===== config.mk =====
export PLATFORM = asap7
export DESIGN_NAME = sram22_rr_arbiter_flat
export DESIGN_NICKNAME = d
export VERILOG_FILES = /design/src/rtl/sram22_rr_arbiter_if.sv /design/src/rtl/sram22_rr_arbiter.sv /design/src/flat_wrapper.sv
export SDC_FILE = /design/constraint.sdc
export NUM_CORES = 1
export LEC_CHECK = 0
export BUFFER_PORTS_ARGS = -buffer_cell BUFx2_ASAP7_75t_R
export CAP_MARGIN = 10
export CORE_MARGIN = 1
export CORE_UTILIZATION = 42
export CORNER = WC
export CTS_CLUSTER_SIZE = 40
export DETAILED_ROUTE_END_ITERATION = 7
export PLACE_DENSITY = 0.8
export RECOVER_POWER = 100
export SETUP_SLACK_MARGIN = 20.0
export SKIP_LAST_GASP = 1
export SLEW_MARGIN = 5
export SYNTH_ARGS = -nofsm -noshare
export SYNTH_HDL_FRONTEND = slang
export SYNTH_SLANG_ARGS = --single-unit

===== constraint.sdc =====
# times in ps, capacitances in fF
create_clock -name clk -period 300 [get_ports clk]
set_input_delay 0 -clock clk [delete_from_list [all_inputs] [get_ports clk]]
set_output_delay 0 -clock clk [all_outputs]
set_load 5 [all_outputs]

===== src/rtl/sram22_rr_arbiter_if.sv =====
// Bundle of the two requester ports and the macro pins of the sram22 round-robin arbiter.
// Handshake: a request transfers on a posedge where x_valid && x_ready; fields are held stable while x_valid && !x_ready.
interface sram22_rr_arbiter_if #(
  parameter int DATA_WIDTH  = 4,
  parameter int ADDR_WIDTH  = 6,
  parameter int WMASK_WIDTH = 2
);
  logic                   a_valid;
  logic                   a_ready;
  logic                   a_we;
  logic [WMASK_WIDTH-1:0] a_wmask;
  logic [ADDR_WIDTH-1:0]  a_addr;
  logic [DATA_WIDTH-1:0]  a_din;
  logic                   a_rsp_valid;
  logic [DATA_WIDTH-1:0]  a_rsp_data;

  logic                   b_valid;
  logic                   b_ready;
  logic                   b_we;
  logic [WMASK_WIDTH-1:0] b_wmask;
  logic [ADDR_WIDTH-1:0]  b_addr;
  logic [DATA_WIDTH-1:0]  b_din;
  logic                   b_rsp_valid;
  logic [DATA_WIDTH-1:0]  b_rsp_data;

  logic                   sram_we;
  logic [WMASK_WIDTH-1:0] sram_wmask;
  logic [ADDR_WIDTH-1:0]  sram_addr;
  logic [DATA_WIDTH-1:0]  sram_din;
  logic [DATA_WIDTH-1:0]  sram_dout;

  modport slave (
    input  a_valid, a_we, a_wmask, a_addr, a_din,
    output a_ready, a_rsp_valid, a_rsp_data,
    input  b_valid, b_we, b_wmask, b_addr, b_din,
    output b_ready, b_rsp_valid, b_rsp_data,
    output sram_we, sram_wmask, sram_addr, sram_din,
    input  sram_dout
  );

  modport master (
    output a_valid, a_we, a_wmask, a_addr, a_din,
    input  a_ready, a_rsp_valid, a_rsp_data,
    output b_valid, b_we, b_wmask, b_addr, b_din,
    input  b_ready, b_rsp_valid, b_rsp_data,
    input  sram_we, sram_wmask, sram_addr, sram_din,
    output sram_dout
  );
endinterface


===== src/rtl/sram22_rr_arbiter.sv =====
// Round-robin arbiter sharing one single-port sram22 macro between requesters A and B,
// routing each read response back to its issuer one cycle after the grant.
module sram22_rr_arbiter #(
  parameter int DATA_WIDTH  = 4,
  parameter int ADDR_WIDTH  = 6,
  parameter int WMASK_WIDTH = 2
) (
  input logic                clk,
  input logic                rst,
  sram22_rr_arbiter_if.slave bus
);
  logic                  prio;     // 0: A preferred, 1: B preferred
  logic [1:0]            rd_pend;  // bit0 = A, bit1 = B
  logic [DATA_WIDTH-1:0] hold_a;
  logic [DATA_WIDTH-1:0] hold_b;
  logic                  grant_a;
  logic                  grant_b;

  always_comb begin
    grant_a = !rst && bus.a_valid && (!bus.b_valid || !prio);
    grant_b = !rst && bus.b_valid && (!bus.a_valid ||  prio);
  end

  assign bus.a_ready = grant_a;
  assign bus.b_ready = grant_b;

  // Idle cycles drive zeros so the macro only ever sees a write on a completed handshake.
  always_comb begin
    bus.sram_we    = 1'b0;
    bus.sram_wmask = '0;
    bus.sram_addr  = '0;
    bus.sram_din   = '0;
    if (grant_a) begin
      bus.sram_we    = bus.a_we;
      bus.sram_wmask = bus.a_wmask;
      bus.sram_addr  = bus.a_addr;
      bus.sram_din   = bus.a_din;
    end else if (grant_b) begin
      bus.sram_we    = bus.b_we;
      bus.sram_wmask = bus.b_wmask;
      bus.sram_addr  = bus.b_addr;
      bus.sram_din   = bus.b_din;
    end
  end

  always_ff @(posedge clk or posedge rst) begin
    if (rst) begin
      prio    <= 1'b0;
      rd_pend <= 2'b00;
      hold_a  <= '0;
      hold_b  <= '0;
    end else begin
      // The next preferred requester is the one that just lost (or did not ask).
      if (grant_a || grant_b) prio <= grant_a;
      rd_pend <= {grant_b && !bus.b_we, grant_a && !bus.a_we};
      if (rd_pend[0]) hold_a <= bus.sram_dout;
      if (rd_pend[1]) hold_b <= bus.sram_dout;
    end
  end

  assign bus.a_rsp_valid = rd_pend[0];
  assign bus.b_rsp_valid = rd_pend[1];
  assign bus.a_rsp_data  = rd_pend[0] ? bus.sram_dout : hold_a;
  assign bus.b_rsp_data  = rd_pend[1] ? bus.sram_dout : hold_b;
endmodule


===== src/flat_wrapper.sv =====
// flat-port wrapper written by rule: the top's interface ports become plain ports
module sram22_rr_arbiter_flat 
#(
  parameter int DATA_WIDTH  = 4,
  parameter int ADDR_WIDTH  = 6,
  parameter int WMASK_WIDTH = 2
)
  (clk, rst, bus_a_valid, bus_a_we, bus_a_wmask, bus_a_addr, bus_a_din, bus_a_ready, bus_a_rsp_valid, bus_a_rsp_data, bus_b_valid, bus_b_we, bus_b_wmask, bus_b_addr, bus_b_din, bus_b_ready, bus_b_rsp_valid, bus_b_rsp_data, bus_sram_we, bus_sram_wmask, bus_sram_addr, bus_sram_din, bus_sram_dout);
  sram22_rr_arbiter_if #(.DATA_WIDTH(DATA_WIDTH), .ADDR_WIDTH(ADDR_WIDTH), .WMASK_WIDTH(WMASK_WIDTH)) bus_i ();
  input logic clk;
  input logic rst;
  input wire logic [$bits(bus_i.a_valid)-1:0] bus_a_valid;
  input wire logic [$bits(bus_i.a_we)-1:0] bus_a_we;
  input wire logic [$bits(bus_i.a_wmask)-1:0] bus_a_wmask;
  input wire logic [$bits(bus_i.a_addr)-1:0] bus_a_addr;
  input wire logic [$bits(bus_i.a_din)-1:0] bus_a_din;
  output wire logic [$bits(bus_i.a_ready)-1:0] bus_a_ready;
  output wire logic [$bits(bus_i.a_rsp_valid)-1:0] bus_a_rsp_valid;
  output wire logic [$bits(bus_i.a_rsp_data)-1:0] bus_a_rsp_data;
  input wire logic [$bits(bus_i.b_valid)-1:0] bus_b_valid;
  input wire logic [$bits(bus_i.b_we)-1:0] bus_b_we;
  input wire logic [$bits(bus_i.b_wmask)-1:0] bus_b_wmask;
  input wire logic [$bits(bus_i.b_addr)-1:0] bus_b_addr;
  input wire logic [$bits(bus_i.b_din)-1:0] bus_b_din;
  output wire logic [$bits(bus_i.b_ready)-1:0] bus_b_ready;
  output wire logic [$bits(bus_i.b_rsp_valid)-1:0] bus_b_rsp_valid;
  output wire logic [$bits(bus_i.b_rsp_data)-1:0] bus_b_rsp_data;
  output wire logic [$bits(bus_i.sram_we)-1:0] bus_sram_we;
  output wire logic [$bits(bus_i.sram_wmask)-1:0] bus_sram_wmask;
  output wire logic [$bits(bus_i.sram_addr)-1:0] bus_sram_addr;
  output wire logic [$bits(bus_i.sram_din)-1:0] bus_sram_din;
  input wire logic [$bits(bus_i.sram_dout)-1:0] bus_sram_dout;
  assign bus_i.a_valid = bus_a_valid;
  assign bus_i.a_we = bus_a_we;
  assign bus_i.a_wmask = bus_a_wmask;
  assign bus_i.a_addr = bus_a_addr;
  assign bus_i.a_din = bus_a_din;
  assign bus_a_ready = bus_i.a_ready;
  assign bus_a_rsp_valid = bus_i.a_rsp_valid;
  assign bus_a_rsp_data = bus_i.a_rsp_data;
  assign bus_i.b_valid = bus_b_valid;
  assign bus_i.b_we = bus_b_we;
  assign bus_i.b_wmask = bus_b_wmask;
  assign bus_i.b_addr = bus_b_addr;
  assign bus_i.b_din = bus_b_din;
  assign bus_b_ready = bus_i.b_ready;
  assign bus_b_rsp_valid = bus_i.b_rsp_valid;
  assign bus_b_rsp_data = bus_i.b_rsp_data;
  assign bus_sram_we = bus_i.sram_we;
  assign bus_sram_wmask = bus_i.sram_wmask;
  assign bus_sram_addr = bus_i.sram_addr;
  assign bus_sram_din = bus_i.sram_din;
  assign bus_i.sram_dout = bus_sram_dout;
  sram22_rr_arbiter #(.DATA_WIDTH(DATA_WIDTH), .ADDR_WIDTH(ADDR_WIDTH), .WMASK_WIDTH(WMASK_WIDTH)) u_core (.clk(clk), .rst(rst), .bus(bus_i));
endmodule

==> results summary <==
The run finished, with violations left. The final reports fail on negative setup slack. Each instance of the synthesized netlist takes up on average 0.1435 um2.

The placed instance count came out at 175. The startpoint identified for the worst hold timing path is bus_b_valid. The total wirelength of the detailed-routed design came out at 332 um. The leakage power is 246.5 nW. The HPWL after detailed placement is 222.1 um. The number of global-route vias before repair came out at 1,161. The highest attainable clock frequency is 2.869 GHz. The number of cell rows is 18. Data on the critical path is required at its endpoint by 300 ps. The final routed DRC violation total is 0.

The overflow left after global routing came out at 0. Setup repair after global routing could not meet its margin everywhere. The power density over the cells came out at 7290 nW/um2. By area the synthesized netlist is led by DFFASRHQNx1_ASAP7_75t_R 38%, AO33x2_ASAP7_75t_R 17%, AND2x2_ASAP7_75t_R 11%.

Walking the worst path, the cells encountered are INVx2, NAND2x2, AO33x2, BUFx6f. The count of distinct cell types in the synthesized netlist came out at 17. The sequential cell area is 4.170 um2. Of the cells placed in the final design, the portion with a size suffix greater than 1 is 75.15%.

The clock sink total is 11. The share of Yosys cell area claimed by the top area cell type came out at 38.24%. The total track usage is 8.316%. The die area is 50.34 um2. The antenna diode count came out at 0. The buffer type at the clock tree root is BUFx2_ASAP7_75t_R. On the worst path, the slowest cell contributes a delay of 119 ps. The post-route fraction of the period consumed by the critical path came out at 116.2%. The detail route stage leaves a number of antenna-violating nets equal to 0. After detailed routing, the average wire length per cell comes to 1.652 um.

Once layout is complete, the cells apart from fillers number 201. Buffers placed on the I/O ports in this run total 58. The number of hold-slack violations in the final timing report was 0. The time the worst path needs with I/O delays and setup is 348.5 ps. The floorplan die width is 7.095 um. Timing analysis after detailed placement gives a worst setup slack of 12.94 ps.

In this run the worst hold path is classified as in -> reg. The reg-to-reg setup timing slack is 3 ps. The detailed-routing iteration count for the pre-antenna-repair pass came out at 2.

The number of levels the H-tree was split into is 1. The total via count in the routed design is 1,171. The worst-skew pair later-pin latency came out at 58 ps. The I/O pin total came out at 59.

The number of clock buffers inserted by TritonCTS came out at 3. The number of standard cells after synthesis came out at 76. At the end of routability-driven placement, the weighted congestion stood at 0.5253.

The worst-path maximum fanout is 7. The initial core utilization is 44.68%. The total of flip-flops plus latches after synthesis is 11.

For this run, the number of Yosys warnings is 1. The hold-critical path depth came out at 3. The type of origin of the critical path is a flip-flop. The global-route wire length before repair came out at 534 um. The actual transition at the worst max-transition pin is 167.1 ps.

The worst setup path is captured at a primary output. Relative to the synthesized area, the layout overhead comes to 77.94%. The relative max-transition margin came out at 47.78%.

The number of pins exceeding their max-slew limit in the final report is 0. Summing all multi-input logic gate instances after layout gives 6.124 um2. The setup-violating endpoint count in the final report came out at 21. The endpoint identified for the worst register-to-register timing path is u_core.hold_b[1]. The worst supply voltage drop on vdd came out at 3.788 mV. DFFASRHQNx1_ASAP7_75t_R takes more of the synthesized area than any other cell. The total power of the final layout is 141.5 uW. The terminating pin of the worst hold path is u_core.prio.

The total area inside the core boundary comes to 24.41 um2. The slowest stage of the critical path belongs to the cell DFFASRHQNx1_ASAP7_75t_R. After synthesis, flip-flops and latches occupy 38.24% of the total area. After synthesis the cells add up to 10.91 um2. Clock-pin slew was measured on the worst setup and hold paths at 31 ps. The number of cells on the worst reg-to-reg path is 5. The number of max-capacitance violations reported came out at 0. The worst setup slack after layout came out at -48.52 ps. TritonCTS built the clock tree. The worst register-to-register path begins at u_core.rd_pend[1]. In this run the deepest clock path goes through 2 buffers.

Clock skew on the completed layout was measured at 4.597 ps. The vias per cell came out at 5.826. The number of nets in the final layout came out at 200. The layout filler cell count came out at 125. The initial DRC count is 35. The pin count of the biggest net entering global routing came out at 38. The critical path data arrival time came out at 349 ps. The critical path start-end classification is reg -> out. The vertical die dimension is 7.095 um.
logic make-up after synthesis:
logic type	count (synthesis)	share of synthesized area, %
AO/OA/AOI/OAI	23	27.54
buffers and inverters	12	8.824
flip-flops	11	38.24
other	1	0.4011
AND/OR/NAND/NOR	29	25.00
layout by cell type (no fill, tap or decap):
cell / instances
OAI21x1_ASAP7_75t_R: 7
AND3x2_ASAP7_75t_R: 1
INVx1_ASAP7_75t_R: 4
DFFASRHQNx1_ASAP7_75t_R: 11
BUFx2_ASAP7_75t_R: 60
AO21x1_ASAP7_75t_R: 1
BUFx3_ASAP7_75t_R: 9
INVx2_ASAP7_75t_R: 2
NAND2x2_ASAP7_75t_R: 7
AND3x1_ASAP7_75t_R: 1
AND2x4_ASAP7_75t_R: 1
INVx4_ASAP7_75t_R: 1
TIEHIx1_ASAP7_75t_R: 11
AND4x1_ASAP7_75t_R: 1
OA21x2_ASAP7_75t_R: 2
BUFx6f_ASAP7_75t_R: 14
AO33x2_ASAP7_75t_R: 13
NAND2x1_ASAP7_75t_R: 5
AND2x2_ASAP7_75t_R: 14
worst max path at each step:
stage                        endpoint        start  slack, ps
detailed placement   bus_sram_addr[2]  u_core.prio         13
CTS                  bus_sram_addr[2]  u_core.prio        -50
global route          bus_sram_din[2]  u_core.prio        -57
global placement      bus_sram_din[2]  u_core.prio         18
floorplan           u_core.rd_pend[1]  u_core.prio         26
finish                    bus_sram_we  u_core.prio        -49
where the power goes:
group / switching, mW / leakage [nW] / total, mW / internal (mW)
clock: 0.0104 / 3.77 / 0.0209 / 0.0105
combinational: 0.0411 / 217 / 0.0796 / 0.0383
sequential: 0.00379 / 25.5 / 0.0410 / 0.0372
total: 0.0553 / 247 / 0.141 / 0.0860
what timing repair did:
item	CTS	global route
endpoints found under the setup margin	23	23
gates cloned	2	0
hold buffers	9	1
pin swaps	10	8
endpoints found under the hold margin	11	1
resized for setup	58	2
setup buffers	7	3
per-stage QoR:
step,instance area [um2],setup TNS [ps],hold slack [ps],utilization [%]
after detailed placement,16.07,0,36.10,65.83
after global placement,16.07,0,35.23,65.83
after CTS,19.11,-660.3,1.190,78.32
final,19.41,-749.2,1.993,79.51
after floorplan,11.36,0,9.440,-
after global routing,19.41,-981.7,0.6299,79.51
layer usage:
| layer | track usage (%) | up-vias | routed length (um) |
|---|---|---|---|
| M6 | 0 | 0 | 0 |
| M2 | 15.51 | 605 | 104 |
| M7 | 0 | - | 0 |
| M3 | 16.53 | 96 | 160 |
| M5 | 3.072 | 0 | 16 |
| M1 | - | 448 | - |
| M4 | 5.843 | 22 | 51 |
worst max-delay path, delay by kind of cell (launching register included):
family	cells	cell delay, ps
buffers and inverters	2	73
DFF	1	119
and+or+nand+nor	1	29
AOI/OAI and AO/OA	1	68
sequential cells by signal (all words and copies together) (netlist names):
register and count:
u_core.hold_a 4, u_core.rd_pend 2, u_core.hold_b 4, u_core.prio 1
Yosys cell counts:
| cell type | count |
|---|---|
| AND2x2_ASAP7_75t_R | 14 |
| AND2x4_ASAP7_75t_R | 1 |
| AND3x1_ASAP7_75t_R | 2 |
| AND4x1_ASAP7_75t_R | 1 |
| AO21x1_ASAP7_75t_R | 1 |
| AO33x2_ASAP7_75t_R | 13 |
| BUFx12f_ASAP7_75t_R | 1 |
| BUFx2_ASAP7_75t_R | 4 |
| BUFx3_ASAP7_75t_R | 1 |
| DFFASRHQNx1_ASAP7_75t_R | 11 |
| INVx1_ASAP7_75t_R | 2 |
| INVx2_ASAP7_75t_R | 4 |
| NAND2x1_ASAP7_75t_R | 9 |
| NAND2x2_ASAP7_75t_R | 2 |
| OA21x2_ASAP7_75t_R | 2 |
| OAI21x1_ASAP7_75t_R | 7 |
| TIEHIx1_ASAP7_75t_R | 1 |
cell type report:
cell class | count | area share [%]
Multi-Input combinational cell | 53 | 31.56
Tie cell | 11 | 2.479
Timing Repair inverter | 1 | 0.4508
Inverter | 6 | 1.503
Sequential cell | 11 | 21.49
Clock buffer | 4 | 1.503
Tap cell | 36 | 5.409
Timing Repair Buffer | 79 | 35.61
Note: power is estimated with default switching activity, not from simulation.
